$ cat src/rtl/button_event_decoder_if.sv
// Event-side bundle of button_event_decoder: debounced level plus the
// registered gesture event (valid strobe, code, measured duration).
// The decoder drives it through the master modport; consumers use slave.
interface button_event_decoder_if;
   logic        pressed;
   logic        event_valid;
   logic [1:0]  event_code;
   logic [31:0] press_duration;

   modport master (
      output pressed,
      output event_valid,
      output event_code,
      output press_duration
   );

   modport slave (
      input pressed,
      input event_valid,
      input event_code,
      input press_duration
   );
endinterface

$ cat src/rtl/button_event_decoder.sv
// button_event_decoder: synchronizes and debounces a raw push-button pin,
// measures press lengths and classifies gestures as SHORT, LONG or DOUBLE.
// Each gesture is reported as a one-cycle event with a code and duration.
// Optional macro BUTTON_EVENT_DECODER_REPEAT_EN adds auto-repeat (code 11)
// while a LONG press stays held; without it HOLD only waits for release.
module button_event_decoder #(
   parameter int          SYNC_STAGES   = 2,
   parameter logic [31:0] REPEAT_CYCLES = 32'd10_000_000
) (
   input  logic                          clk,
   input  logic                          resetn,
   input  logic                          enable,
   input  logic [31:0]                   debounce_cycles,
   input  logic [31:0]                   long_press,
   input  logic [31:0]                   double_gap,
   input  logic                          BUTTON_IN,
   button_event_decoder_if.master        evt
);

   typedef enum logic [1:0] {IDLE, PRESS, GAP, HOLD} state_t;

   localparam logic [1:0] CODE_SHORT  = 2'b00;
   localparam logic [1:0] CODE_LONG   = 2'b01;
   localparam logic [1:0] CODE_DOUBLE = 2'b10;
   localparam logic [1:0] CODE_REPEAT = 2'b11;

   // Parameter sanity, caught at elaboration.
   if (SYNC_STAGES < 2) begin : g_bad_sync
      $error("SYNC_STAGES must be at least 2");
   end
   if (REPEAT_CYCLES == 32'd0) begin : g_bad_repeat
      $error("REPEAT_CYCLES must be at least 1");
   end

   logic [SYNC_STAGES-1:0] sync_ff;
   logic                   sync_in;
   logic                   btn_db;
   logic                   btn_db_q;
   logic [31:0]            db_cnt;
   logic [31:0]            db_limit;
   logic                   rise;
   logic                   fall;
   logic [31:0]            dur_cnt;
   logic [31:0]            gap_cnt;
   logic [31:0]            first_len;
   logic                   long_hit;
   logic                   gap_hit;
   state_t                 state;
   state_t                 state_next;
   logic                   emit;
   logic [1:0]             emit_code;
   logic [31:0]            emit_dur;

   // Metastability chain on the asynchronous pin.
   // NOTE: sequential state uses non-blocking (<=) so every flop samples pre-edge values.
   always_ff @(posedge clk or negedge resetn) begin
      if (!resetn) sync_ff <= '0;
      else         sync_ff <= {sync_ff[SYNC_STAGES-2:0], BUTTON_IN};
   end

   assign sync_in  = sync_ff[SYNC_STAGES-1];
   assign db_limit = (debounce_cycles == 32'd0) ? 32'd1 : debounce_cycles;

   // Debouncer: accept a new level only after it persists up to db_limit; runs regardless of enable.
   always_ff @(posedge clk or negedge resetn) begin
      if (!resetn) begin
         btn_db <= 1'b0;
         db_cnt <= '0;
      end else if (sync_in == btn_db) begin
         db_cnt <= '0;
      end else if (db_cnt == db_limit) begin
         btn_db <= ~btn_db;
         db_cnt <= '0;
      end else begin
         db_cnt <= db_cnt + 32'd1;
      end
   end

   // Edge detect history, press-length and release-gap counters, first-press latch.
   always_ff @(posedge clk or negedge resetn) begin
      if (!resetn) begin
         btn_db_q  <= 1'b0;
         dur_cnt   <= '0;
         gap_cnt   <= '0;
         first_len <= '0;
      end else begin
         btn_db_q <= btn_db;
         if (rise)                                 dur_cnt <= 32'd1;
         else if (btn_db && dur_cnt != '1)         dur_cnt <= dur_cnt + 32'd1;
         gap_cnt <= (state == GAP) ? gap_cnt + 32'd1 : 32'd0;
         if (state == PRESS && fall)               first_len <= dur_cnt;
      end
   end

   assign rise     = btn_db & ~btn_db_q;
   assign fall     = ~btn_db & btn_db_q;
   assign long_hit = (long_press != 32'd0) && (dur_cnt == long_press) && btn_db;
   assign gap_hit  = (gap_cnt == double_gap);

`ifdef BUTTON_EVENT_DECODER_REPEAT_EN
   logic        via_long;
   logic [31:0] rep_cnt;
   logic        rep_hit;

   assign rep_hit = (rep_cnt == REPEAT_CYCLES - 32'd1);

   // Repeat timer: armed only for a HOLD that was entered through a LONG event.
   always_ff @(posedge clk or negedge resetn) begin
      if (!resetn) begin
         via_long <= 1'b0;
         rep_cnt  <= '0;
      end else if (state != HOLD) begin
         via_long <= (state == PRESS) && (state_next == HOLD);
         rep_cnt  <= '0;
      end else begin
         rep_cnt  <= rep_hit ? 32'd0 : rep_cnt + 32'd1;
      end
   end
`endif

   // FSM state register.
   always_ff @(posedge clk or negedge resetn) begin
      if (!resetn) state <= IDLE;
      else         state <= state_next;
   end

   // FSM next-state logic; enable low forces IDLE and drops any gesture.
   // NOTE: every combinational output gets a default first so no latch is inferred.
   always_comb begin
      state_next = state;
      if (!enable) begin
         state_next = IDLE;
      end else begin
         unique case (state)
            IDLE:  if (rise) state_next = PRESS;
            PRESS: begin
               if (long_hit)  state_next = HOLD;
               else if (fall) state_next = (double_gap == 32'd0) ? IDLE : GAP;
            end
            GAP: begin
               if (rise)         state_next = HOLD;
               else if (gap_hit) state_next = IDLE;
            end
            HOLD:  if (!btn_db) state_next = IDLE;
            default: state_next = IDLE;
         endcase
      end
   end

   // FSM output logic: which event, if any, qualifies this cycle.
   always_comb begin
      emit      = 1'b0;
      emit_code = CODE_SHORT;
      emit_dur  = dur_cnt;
      if (enable) begin
         unique case (state)
            PRESS: begin
               if (long_hit) begin
                  emit      = 1'b1;
                  emit_code = CODE_LONG;
               end else if (fall && double_gap == 32'd0) begin
                  emit      = 1'b1;
               end
            end
            GAP: begin
               emit_dur = first_len;
               if (rise) begin
                  emit      = 1'b1;
                  emit_code = CODE_DOUBLE;
               end else if (gap_hit) begin
                  emit      = 1'b1;
               end
            end
`ifdef BUTTON_EVENT_DECODER_REPEAT_EN
            HOLD: begin
               if (via_long && btn_db && rep_hit) begin
                  emit      = 1'b1;
                  emit_code = CODE_REPEAT;
               end
            end
`endif
            default: emit = 1'b0;
         endcase
      end
   end

   // Registered event outputs; code and duration hold until the next event.
   always_ff @(posedge clk or negedge resetn) begin
      if (!resetn) begin
         evt.event_valid    <= 1'b0;
         evt.event_code     <= CODE_SHORT;
         evt.press_duration <= '0;
      end else begin
         evt.event_valid <= emit;
         if (emit) begin
            evt.event_code     <= emit_code;
            evt.press_duration <= emit_dur;
         end
      end
   end

   assign evt.pressed = btn_db;

endmodule

$ cat src/flat_wrapper.sv
// flat-port wrapper written by rule: the top's interface ports become plain ports
module button_event_decoder_flat 
#(
   parameter int          SYNC_STAGES   = 2,
   parameter logic [31:0] REPEAT_CYCLES = 32'd10_000_000
)
  (clk, resetn, enable, debounce_cycles, long_press, double_gap, BUTTON_IN, evt_pressed, evt_event_valid, evt_event_code, evt_press_duration);
  button_event_decoder_if evt_i ();
  input  logic clk;
  input  logic resetn;
  input  logic enable;
  input  logic [31:0] debounce_cycles;
  input  logic [31:0] long_press;
  input  logic [31:0] double_gap;
  input  logic BUTTON_IN;
  output wire logic [$bits(evt_i.pressed)-1:0] evt_pressed;
  output wire logic [$bits(evt_i.event_valid)-1:0] evt_event_valid;
  output wire logic [$bits(evt_i.event_code)-1:0] evt_event_code;
  output wire logic [$bits(evt_i.press_duration)-1:0] evt_press_duration;
  assign evt_pressed = evt_i.pressed;
  assign evt_event_valid = evt_i.event_valid;
  assign evt_event_code = evt_i.event_code;
  assign evt_press_duration = evt_i.press_duration;
  button_event_decoder #(.SYNC_STAGES(SYNC_STAGES), .REPEAT_CYCLES(REPEAT_CYCLES)) u_core (.clk(clk), .resetn(resetn), .enable(enable), .debounce_cycles(debounce_cycles), .long_press(long_press), .double_gap(double_gap), .BUTTON_IN(BUTTON_IN), .evt(evt_i));
endmodule
$ cat config.mk
export PLATFORM = asap7
export DESIGN_NAME = button_event_decoder_flat
export DESIGN_NICKNAME = d
export VERILOG_FILES = /design/src/rtl/button_event_decoder_if.sv /design/src/rtl/button_event_decoder.sv /design/src/flat_wrapper.sv
export SDC_FILE = /design/constraint.sdc
export NUM_CORES = 1
export LEC_CHECK = 0
export ABC_AREA = 1
export BUFFER_PORTS_ARGS = -buffer_cell BUFx2_ASAP7_75t_R
export CAP_MARGIN = 10
export CORE_ASPECT_RATIO = 1.75
export CORE_UTILIZATION = 50
export CORNER = TC
export CTS_BUF_LIST = BUFx16f_ASAP7_75t_R
export CTS_CLUSTER_DIAMETER = 25
export DETAILED_ROUTE_END_ITERATION = 16
export PLACE_DENSITY = 0.8
export SLEW_MARGIN = 20
export SYNTH_ARGS = -nofsm -noshare
export SYNTH_HDL_FRONTEND = slang
export SYNTH_SLANG_ARGS = --single-unit
$ cat constraint.sdc
# times in ps, capacitances in fF
create_clock -name clk -period 355 [get_ports clk]
set_input_delay 17.75 -clock clk [delete_from_list [all_inputs] [get_ports clk]]
set_output_delay 17.75 -clock clk [all_outputs]
set_load 1 [all_outputs]
==> results of run 1 <==
==> cell families after synthesis <==
family / Yosys count / share of synthesized area [%]
compound gates: 239 / 14.35
xor+xnor: 95 / 8.516
buf+inv: 209 / 6.471
flops: 169 / 35.81
other cells: 1 / 0.02445
simple gates: 643 / 34.83
==> what timing repair did <==
action | 4_1_cts | 5_1_grt
setup buffers | 0 | 5
hold endpoints to repair | 57 | 0
endpoints found under the setup margin | 0 | 35
resized for setup | 0 | 5
hold buffers | 6 | 0
==> power by group through the flow <==
stage | Clock [W] | Combinational, W | Sequential (W)
after floorplan | 0 | 0.000184 | 0.000334
after global routing | 0.000643 | 0.000266 | 0.000325
after CTS | 0.000625 | 0.000253 | 0.000325
final | 0.000618 | 0.000254 | 0.000325
after global placement | 0 | 0.000249 | 0.000331
after detailed placement | 0 | 0.000251 | 0.000331
==> sequential cells by signal (all words and copies together), names as in the netlist <==
| name | count |
|---|---|
| u_core.evt.event_code | 2 |
| u_core.db_cnt | 32 |
| u_core.first_len | 32 |
| u_core.evt.pressed | 1 |
| u_core.evt.event_valid | 1 |
| u_core.state | 2 |
| u_core.btn_db_q | 1 |
| u_core.sync_ff | 2 |
| u_core.gap_cnt | 32 |
| u_core.dur_cnt | 32 |
| u_core.evt.press_duration | 32 |
==> layout by cell type (no fill, tap or decap), drive strengths merged, types with 14 or more instances in the layout <==
master / synthesis / final
NOR2: 219 / 219
OA21: 51 / 51
DFFASRHQN: 169 / 169
AO21: 68 / 68
BUF: 47 / 248
XOR2: 66 / 66
INV: 162 / 174
AND3: 39 / 39
OAI21: 82 / 82
OR3: 23 / 23
XNOR2: 29 / 29
NAND2: 241 / 241
OR4: 29 / 29
AND2: 36 / 36
AOI21: 21 / 21
NOR3: 25 / 25
NAND3: 14 / 14
TIEHI: 1 / 169
==> worst paths after layout <==
kind / slack, ps / cells past startpoint / to / start
max in group asynchronous: 221 / 4 / u_core.first_len[16]$_DFFE_PN0P_ / resetn
hold reg to reg: 44 / 1 / u_core.sync_ff[1]$_DFF_PN0_ / u_core.sync_ff[0]$_DFF_PN0_
setup / recovery: 8 / 14 / u_core.evt.press_duration[30]$_DFFE_PN0P_ / u_core.dur_cnt[25]$_DFFE_PN0P_
hold / removal: 4 / 3 / u_core.gap_cnt[16]$_DFF_PN0_ / resetn
setup reg to reg: 8 / 14 / u_core.evt.press_duration[30]$_DFFE_PN0P_ / u_core.dur_cnt[25]$_DFFE_PN0P_
min in group clk: 8 / 4 / u_core.state[0]$_DFFE_PN0P_ / enable
==> metrics by stage <==
step,std cells,TNS (ps),worst slack (ps),power (W)
after floorplan,1524,-188.9,-8.055,0.0005176
after global placement,1881,0,16.69,0.0005797
after detailed placement,1881,0,12.35,0.0005820
after CTS,1919,0,6.557,0.001202
after global routing,1924,-10.31,-1.887,0.001234
final,1924,0,8.046,0.001197
==> routing by layer <==
metal	vias up	global-route usage (%)	wire length (um)
M2	7070	20.28	1144
M1	4880	-	-
M4	89	3.832	418
M5	0	3.425	145
M3	712	26.42	2284
M7	-	0	0
M6	0	0	0
==> cell usage after synthesis (2+ instances only) <==
library cell / n
NOR2x1: 215
NAND2x1: 210
DFFASRHQNx1: 169
INVx1: 156
OAI21x1: 82
AO21x1: 68
XOR2x2: 66
OA21x2: 51
AND3x1: 39
AND2x2: 36
BUFx2: 33
NAND2x2: 31
OR4x1: 29
XNOR2x2: 29
NOR3x1: 24
OR3x1: 22
AOI21x1: 21
NAND3x1: 11
AND4x1: 9
AOI22x1: 5
BUFx3: 5
INVx2: 5
OAI22x1: 5
OR2x2: 5
AO22x1: 4
BUFx4f: 4
NOR2x2: 4
AOI211x1: 3
BUFx12f: 3
NAND3x2: 3
AND5x1: 2
BUFx6f: 2
==> critical path, cell delays in order, from the launching register on <==
cell and delay (ps):
DFFASRHQNx1 72, NOR2x1 23, INVx1 14, NAND2x1 14, NOR2x1 17, INVx1 14
NOR2x1 13, NAND2x1 13, NOR2x1 13, NAND3x1 23, NOR2x1 15, NOR2x1 17
BUFx3 36, OAI21x1 17, NAND2x1 16
==> cell type report <==
class	count	area (um2)	area share [%]
Multi-Input combinational cell	977	103.2	48.29
Sequential cell	169	64.06	29.97
Timing Repair Buffer	231	18.94	8.861
Tie cell	169	7.392	3.458
Inverter	162	7.203	3.370
Clock buffer	17	5.453	2.551
Tap cell	184	5.365	2.510
Clock inverter	15	2.100	0.9823
==> impl_metrics.env, run 1 <==
export IMPL_ios=136
export IMPL_ys_seq_area_share_pct=35.81
export IMPL_die_area_um2=440.4
export IMPL_arrival_ps=386
export IMPL_synth_top_area_share_pct=35.81
export IMPL_routed_via_density=6.627
export IMPL_ys_seq_elements=169
export IMPL_grt_max_degree=65
export IMPL_finalCritPeriodShare_pct=97.73
export IMPL_grt_usage_pct=11.20
export IMPL_p_leak_nw=169.7
export IMPL_ys_flop_type="DFFASRHQNx1"
export IMPL_cts_made_buffers=17
export IMPL_holdWs_ps=3.727
export IMPL_routabilityCongestion=0.6449
export IMPL_ir_drop_uv=4054
export IMPL_p_switching_w=0.0004220
export IMPL_cts_root_buf="BUFx16f"
export IMPL_routed_wl_um=3993
export IMPL_row_count=92
export IMPL_grt_pass1_vias=12244
export IMPL_clockBufferDepth=2
export IMPL_p_sw_share_pct=35.26
export IMPL_worstPathRequired_ps=394
export IMPL_hold_class="in2async"
export IMPL_grt_pass1_wl_um=6230
export IMPL_core_um2=354.1
export IMPL_place_hpwl_um=3332
export IMPL_fin_util_pct=60.36
export IMPL_synthArstFlopShare_pct=100.0
export IMPL_slew_violations=0
export IMPL_max_slew_margin_rel_pct=38.64
export IMPL_cts_sinks=169
export IMPL_drt_iter0_drc=160
export IMPL_path_class="reg2reg"
export IMPL_netlist_top_cells_area="DFFASRHQNx1, NOR2x1, NAND2x1"
export IMPL_tightest_slew_ps=196.4
export IMPL_wl_per_cell_um=2.075
export IMPL_syn2layout_area_growth_pct=19.47
export IMPL_skew_ps=9.148
export IMPL_netlist_area_um2=178.9
export IMPL_start_kind="flop"
export IMPL_yosys_warnings=1
export IMPL_final_nets=1827
export IMPL_power_frac_comb_pct=21.2
export IMPL_cts_max_level=4
export IMPL_synth_top_area_cell="DFFASRHQNx1"
export IMPL_rsz0062_at_grt="true"
export IMPL_synthCells=1356
export IMPL_status="completed"
export IMPL_ant_nets=0
export IMPL_cts_tree="built"
export IMPL_first_pass_iters=6
export IMPL_synth_cell_type_count=37
export IMPL_insertion_delay_ps=64
export IMPL_seq_power_share_pct=27.1
export IMPL_clkPwrFrac_pct=51.6
export IMPL_final_layout_size_suffix_gt1_share_pct=28.56
export IMPL_start_util_pct=50.52
export IMPL_chipHeight_um=27.02
export IMPL_fp_dieW_um=16.30
export IMPL_place_area_um2=205.1
export IMPL_path_clk_slew_ps=13
export IMPL_diodes=0
export IMPL_place_port_buffers=135
export IMPL_cp_end_kind="flop"
export IMPL_max_freq_mhz=2882
export IMPL_min_period_ps=347.0
export IMPL_powerDensity_nw_per_um2=5600
export IMPL_drc=0
export IMPL_vias=12751
export IMPL_grt_overflow=0
export IMPL_finalHoldViolCount=0
export IMPL_drv_cap=0
export IMPL_design_area_um2=213.7
export IMPL_syn_area_per_cell_um2=0.1319
export IMPL_setup_viol=0
export IMPL_worstPathMaxFanout=12
export IMPL_p_int_w=0.0007748
export IMPL_n_fill_cell=1813
Power figures use the tool's default switching activity.
==> inputs of run 2 (changes only) <==
--- a/config.mk
+++ b/config.mk
@@ -14,7 +14,7 @@
 export CTS_BUF_LIST = BUFx16f_ASAP7_75t_R
 export CTS_CLUSTER_DIAMETER = 25
 export DETAILED_ROUTE_END_ITERATION = 16
-export PLACE_DENSITY = 0.8
+export PLACE_DENSITY = 0.77
 export SLEW_MARGIN = 20
 export SYNTH_ARGS = -nofsm -noshare
 export SYNTH_HDL_FRONTEND = slang
==> constraint.sdc (replaced) <==
# times in ps, capacitances in fF
create_clock -name clk -period 400 [get_ports clk]
set_input_delay 20 -clock clk [delete_from_list [all_inputs] [get_ports clk]]
set_output_delay 20 -clock clk [all_outputs]
set_load 1 [all_outputs]
==> run 2 against run 1 <==
  * Sequential power is 11% lower
  * Register-to-register slack better by 15 ps
  * Non-clock buffer count is 41 lower
  * Cell count is 2.1% lower
  * Critical path depth down 5
  * Maximum frequency is 7.9% lower
  * Power shrank 11%
  * Sequential share of layout area up 0.48 points
  * Global-route usage fell by 0.14 points
  * Utilization down 0.95 points
==> impl_metrics.env, run 2 (synthesis gave the netlist of run 1 again) <==
export IMPL_status="completed"
export IMPL_die_area_um2=440.4
export IMPL_final_common_cell="NOR2x1"
export IMPL_slowest_delay_ps=82
export IMPL_cts_sinks=169
export IMPL_syn2layout_area_growth_pct=17.59
export IMPL_routabilityCongestion=0.6396
export IMPL_chipHeight_um=27.02
export IMPL_ctsResizeCount=0
export IMPL_start_util_pct=50.52
export IMPL_layout_cells_non_filler=1883
export IMPL_crit_slowest_cell="DFFASRHQNx1"
export IMPL_insertion_delay_ps=62
export IMPL_grt_pass1_vias=11898
export IMPL_cts_max_level=4
export IMPL_tightest_slew_ps=250.1
export IMPL_start_kind="flop"
export IMPL_seq_power_share_pct=27.3
export IMPL_grt_max_degree=75
export IMPL_vias=12428
export IMPL_rr_startpoint="u_core.dur_cnt[8]$_DFFE_PN0P_"
export IMPL_drt_iter0_drc=191
export IMPL_seqCellArea_um2=64.06
export IMPL_path_clk_slew_ps=14
export IMPL_drc=0
export IMPL_startpoint="u_core.dur_cnt[8]$_DFFE_PN0P_"
export IMPL_critical_path_top_delay_family="simple AND/OR/NAND/NOR gates"
export IMPL_p_sw_share_pct=35.38
export IMPL_first_pass_iters=4
export IMPL_setup_tns_ps=0
export IMPL_grt_usage_pct=11.07
export IMPL_critPathBufInv=2
export IMPL_powerDensity_nw_per_um2=5041
export IMPL_worst_r2r_setup_slack_ps=23
export IMPL_clkPwrFrac_pct=51.9
export IMPL_p_leak_nw=161.7
export IMPL_wl_per_cell_um=2.099
export IMPL_p_int_w=0.0006850
export IMPL_hold_class="in2async"
export IMPL_finalCritPeriodShare_pct=94.16
export IMPL_p_switching_w=0.0003752
export IMPL_layout_common_cells="NOR2x1, NAND2x1, DFFASRHQNx1, TIEHIx1, INVx1"
export IMPL_diodes=0
export IMPL_setup_viol=0
export IMPL_final_layout_size_suffix_gt1_share_pct=26.72
export IMPL_grt_overflow=0
export IMPL_worstPathMaxFanout=32
export IMPL_reg2regPathDepth=9
export IMPL_ir_drop_uv=3705
export IMPL_slew_violations=0
export IMPL_n_fill_cell=1853
export IMPL_rsz0062_at_grt="false"
export IMPL_rr_endpoint="u_core.dur_cnt[5]$_DFFE_PN0P_"
export IMPL_routed_wl_um=3953
export IMPL_max_slew_margin_rel_pct=21.84
export IMPL_power_frac_comb_pct=20.8
export IMPL_skew_ps=6.324
export IMPL_grt_pass1_wl_um=6128
export IMPL_cp_end_kind="flop"
export IMPL_clockBufferDepth=2
export IMPL_dpl_cell_count=1845
export IMPL_ios=136
export IMPL_multiInputGateArea_um2=103.2
export IMPL_worstPathCellList="NOR2x1 > INVx1 > NOR3x2 > NAND3x2 > NOR2x2 > NAND3x2 > OAI21x1 > BUFx24 > OAI21x1"
export IMPL_worstPathRequired_ps=435
export IMPL_min_period_ps=376.6
export IMPL_cts_tree="built"
export IMPL_drv_cap=0
export IMPL_max_freq_mhz=2655
export IMPL_place_port_buffers=135
export IMPL_fp_dieW_um=16.30
export IMPL_finalHoldViolCount=0
export IMPL_row_count=92
export IMPL_routed_via_density=6.600
export IMPL_ant_nets=0
export IMPL_arrival_ps=412
export IMPL_place_hpwl_um=3284
export IMPL_cts_root_buf="BUFx16f"
export IMPL_cts_made_buffers=17
export IMPL_core_um2=354.1
export IMPL_path_class="reg2reg"
export IMPL_final_nets=1786
run 2: power by group through the flow:
stage | Clock, W | Combinational, W | Sequential, W
floorplan | 0 | 0.000163 | 0.000296
global placement | 0 | 0.000217 | 0.000295
detailed placement | 0 | 0.000219 | 0.000296
CTS | 0.000554 | 0.000220 | 0.000289
global route | 0.000570 | 0.000232 | 0.000290
finish | 0.000550 | 0.000221 | 0.000289
run 2: what timing repair did:
action,in CTS,in global routing
endpoints found under the setup margin,0,3
hold endpoints to repair,72,9
hold buffers,4,1
setup buffers,0,1
run 2: worst min-delay path, cell delays in order:
cell and delay [ps]:
BUFx2 13, BUFx2 17, BUFx4f 49
run 2: worst max path at each step:
stage | end | slack (ps) | cells past startpoint
floorplan | u_core.dur_cnt[30]$_DFFE_PN0P_ | 37 | 11
global placement | u_core.dur_cnt[0]$_DFFE_PN0P_ | 35 | 11
detailed placement | u_core.dur_cnt[0]$_DFFE_PN0P_ | 32 | 11
CTS | u_core.dur_cnt[5]$_DFFE_PN0P_ | 28 | 11
global route | u_core.dur_cnt[5]$_DFFE_PN0P_ | 11 | 9
finish | u_core.dur_cnt[5]$_DFFE_PN0P_ | 23 | 9
run 2: metal layers:
| layer | GRT usage, % | up-vias | wire length (um) | part of all wire, % |
|---|---|---|---|---|
| M5 | 3.588 | 0 | 146 | 3.7 |
| M4 | 3.491 | 85 | 373 | 9.4 |
| M1 | - | 4798 | - | - |
| M3 | 26.71 | 640 | 2298 | 58 |
| M7 | 0 | - | 0 | 0 |
| M2 | 19.37 | 6905 | 1134 | 29 |
| M6 | 0 | 0 | 0 | 0 |
run 2: area by class of cell:
class,count,share of cell area (%)
tap,184,2.550
multi-input combinational,977,49.07
clock inverter,15,1.088
clock buffer,17,2.592
inverter,162,3.424
tie,169,3.514
timing repair buffer,190,7.312
sequential,169,30.45
run 2: through the flow:
stage          utilization (%)  total power (W)  area (um2)  setup slack [ps]  hold slack (ps)
2_1_floorplan                -        0.0004594       186.3             36.95           -1.163
3_3_place_gp             57.09        0.0005124       202.2             34.93            25.43
3_5_place_dp             57.09        0.0005144       202.2             31.56            25.50
4_1_cts                  59.36         0.001063       210.2             28.29          0.04730
5_1_grt                  59.41         0.001091       210.4             10.70            6.594
6_report                 59.41         0.001060       210.4             23.38            6.129
==> inputs of run 3 (changes only) <==
--- a/config.mk
+++ b/config.mk
@@ -5,16 +5,14 @@
 export SDC_FILE = /design/constraint.sdc
 export NUM_CORES = 1
 export LEC_CHECK = 0
-export ABC_AREA = 1
 export BUFFER_PORTS_ARGS = -buffer_cell BUFx2_ASAP7_75t_R
-export CAP_MARGIN = 10
 export CORE_ASPECT_RATIO = 1.75
 export CORE_UTILIZATION = 50
 export CORNER = TC
 export CTS_BUF_LIST = BUFx16f_ASAP7_75t_R
 export CTS_CLUSTER_DIAMETER = 25
 export DETAILED_ROUTE_END_ITERATION = 16
-export PLACE_DENSITY = 0.77
+export PLACE_DENSITY = 0.78
 export SLEW_MARGIN = 20
 export SYNTH_ARGS = -nofsm -noshare
 export SYNTH_HDL_FRONTEND = slang
==> run 3 against run 2 <==
  * Power fell by 0.98%
  * First-iteration DRC count rose by 32%
  * Clock power fell by 3%
  * Synthesized cell count fell by 23%
  * Via count fell by 8.5%
  * Count of clock-buffer cells in the layout did not move
  * Hold slack got worse by 2.1 ps
  * Clock skew rose by 3.5 ps
  * Sequential cell count did not move
  * Maximum frequency fell by 5.8%
  * Global-route usage rose by 0.54 points
==> impl_metrics.env, run 3 <==
export IMPL_synth_top_area_share_pct=42.42
export IMPL_max_freq_mhz=2502
export IMPL_finalHoldViolCount=0
export IMPL_cts_root_buf="BUFx16f"
export IMPL_place_hpwl_um=2817
export IMPL_core_um2=296.4
export IMPL_insertion_delay_ps=64
export IMPL_path_clk_slew_ps=13
export IMPL_worstPathRequired_ps=440
export IMPL_row_count=84
export IMPL_grt_overflow=0
export IMPL_tightest_slew_ps=199.6
export IMPL_final_nets=1487
export IMPL_ios=136
export IMPL_synth_compound_area_share_pct=18.71
export IMPL_start_util_pct=50.95
export IMPL_ys_flop_type="DFFASRHQNx1"
export IMPL_grt_usage_pct=11.60
export IMPL_synth_xor_area_share_pct=8.390
export IMPL_max_slew_margin_rel_pct=37.63
export IMPL_status="completed"
export IMPL_rr_startpoint="u_core.db_cnt[0]$_DFF_PN0_"
export IMPL_arrival_ps=440
export IMPL_start_kind="flop"
export IMPL_drt_iter0_drc=252
export IMPL_grt_pass1_wl_um=5518
export IMPL_rsz0062_at_grt="true"
export IMPL_startpoint="u_core.db_cnt[0]$_DFF_PN0_"
export IMPL_skew_ps=9.817
export IMPL_drv_cap=0
export IMPL_routed_via_density=7.249
export IMPL_wl_per_cell_um=2.276
export IMPL_die_area_um2=378.3
export IMPL_first_pass_iters=4
export IMPL_seqCellArea_um2=64.06
export IMPL_fp_dieW_um=15.14
export IMPL_setup_viol=0
export IMPL_ys_seq_elements=169
export IMPL_cts_tree="built"
export IMPL_chipHeight_um=24.99
export IMPL_synth_comb_area_leader="simple AND/OR/NAND/NOR gates"
export IMPL_synthCells=1050
export IMPL_setup_tns_ps=0
export IMPL_hold_class="in2async"
export IMPL_final_layout_size_suffix_gt1_share_pct=34.71
export IMPL_ctsResizeCount=0
export IMPL_min_period_ps=399.7
export IMPL_synth_simple_area_share_pct=25.24
export IMPL_synth_commonest_cells="DFFASRHQNx1, AND3x1, NAND2x1"
export IMPL_holdWs_ps=3.990
export IMPL_slew_violations=0
export IMPL_grt_max_degree=67
export IMPL_place_port_buffers=135
export IMPL_fin_util_pct=61.68
export IMPL_cts_max_level=4
export IMPL_syn_area_per_cell_um2=0.1438
export IMPL_yosys_warnings=1
export IMPL_finalCritPeriodShare_pct=99.93
export IMPL_finalPower_w=0.001050
export IMPL_n_fill_cell=1581
export IMPL_clockBufferDepth=2
export IMPL_cts_made_buffers=17
export IMPL_cts_sinks=169
export IMPL_worstPathMaxFanout=6
export IMPL_syn2layout_area_growth_pct=21.05
export IMPL_synthArstFlopShare_pct=100.0
export IMPL_grt_pass1_vias=10631
export IMPL_synth_cell_type_count=34
export IMPL_drc=0
export IMPL_routed_wl_um=3568
export IMPL_routabilityCongestion=0.6171
export IMPL_wl_m4_um=410
export IMPL_ir_drop_uv=3236
export IMPL_layout_common_cells="DFFASRHQNx1, TIEHIx1, BUFx2"
export IMPL_yosysMostFrequentCell="DFFASRHQNx1"
export IMPL_diodes=0
export IMPL_ys_seq_area_share_pct=42.42
export IMPL_netlist_area_um2=151.0
export IMPL_synthAdderAreaFrac_pct=0
export IMPL_cp_end_kind="flop"
export IMPL_netlist_top_cells_area="DFFASRHQNx1, AND3x1, NAND2x1"
export IMPL_synth_top_area_cell="DFFASRHQNx1"
export IMPL_vias=11367
export IMPL_wl_m3_um=1948
export IMPL_wl_m2_um=1085
export IMPL_p_leak_nw=150.0
export IMPL_path_class="reg2reg"
export IMPL_multiInputGateArea_um2=79.04
export IMPL_ant_nets=0
export IMPL_powerDensity_nw_per_um2=5744
run 3: layout make-up:
class                      instances  share of cell area (%)
clock buffer                      17                   2.983
inverter                          63                   1.507
clock inverter                    15                  0.9172
multi-input combinational        747                   43.24
timing repair buffer             220                   9.587
tie                              169                   4.044
sequential                       169                   35.05
tap                              168                   2.680
run 3: power by group:
part | switching (W) | internal, W
Combinational | 0.000117 | 0.0000877
Sequential | 0.00000316 | 0.000311
Clock | 0.000225 | 0.000307
run 3: through the flow:
stage,setup slack (ps),cells,area (um2)
floorplan,-42.48,1218,158.5
detailed placement,-18.20,1527,175.0
global placement,-15.33,1527,175.0
global route,-7.105,1568,182.8
finish,0.2822,1568,182.8
CTS,-2.975,1565,182.6
run 3: timing repair:
item / in CTS / in global routing
pin swaps: 3 / 3
hold buffers: 4 / 1
setup buffers: 2 / 2
endpoints found under the hold margin: 64 / 9
setup endpoints to repair: 4 / 3
run 3: final timing paths:
check	endpoint	slack [ps]	cells past startpoint
max	u_core.db_cnt[28]$_DFF_PN0_	0.3	7
min	u_core.gap_cnt[14]$_DFF_PN0_	4	3
max reg2reg	u_core.db_cnt[28]$_DFF_PN0_	0.3	7
min reg2reg	u_core.sync_ff[1]$_DFF_PN0_	47	1
max in group asynchronous	u_core.evt.press_duration[14]$_DFFE_PN0P_	242	4
min in group clk	u_core.sync_ff[0]$_DFF_PN0_	11	4
run 3: cells by family after synthesis:
| group | after synthesis |
|---|---|
| AO/OA/AOI/OAI | 257 |
| XOR/XNOR | 79 |
| buffers and inverters | 133 |
| flip-flops | 169 |
| other | 1 |
| AND/OR/NAND/NOR | 411 |
run 3: critical path, cell delays in order, from the launching register on:
cell and delay, ps:
DFFASRHQNx1 60, OR5x1 55, OR5x1 49, OR5x1 53, OR5x1 59, OR3x1 46
XOR2x2 39, AND2x4 18
run 3: layer usage:
metal	global-route usage, %	vias up	share of wire [%]
M7	0	-	0
M6	0	0	0
M5	3.741	0	3.4
M4	3.939	78	11
M3	26.19	754	55
M2	22.39	6323	30
M1	-	4212	-
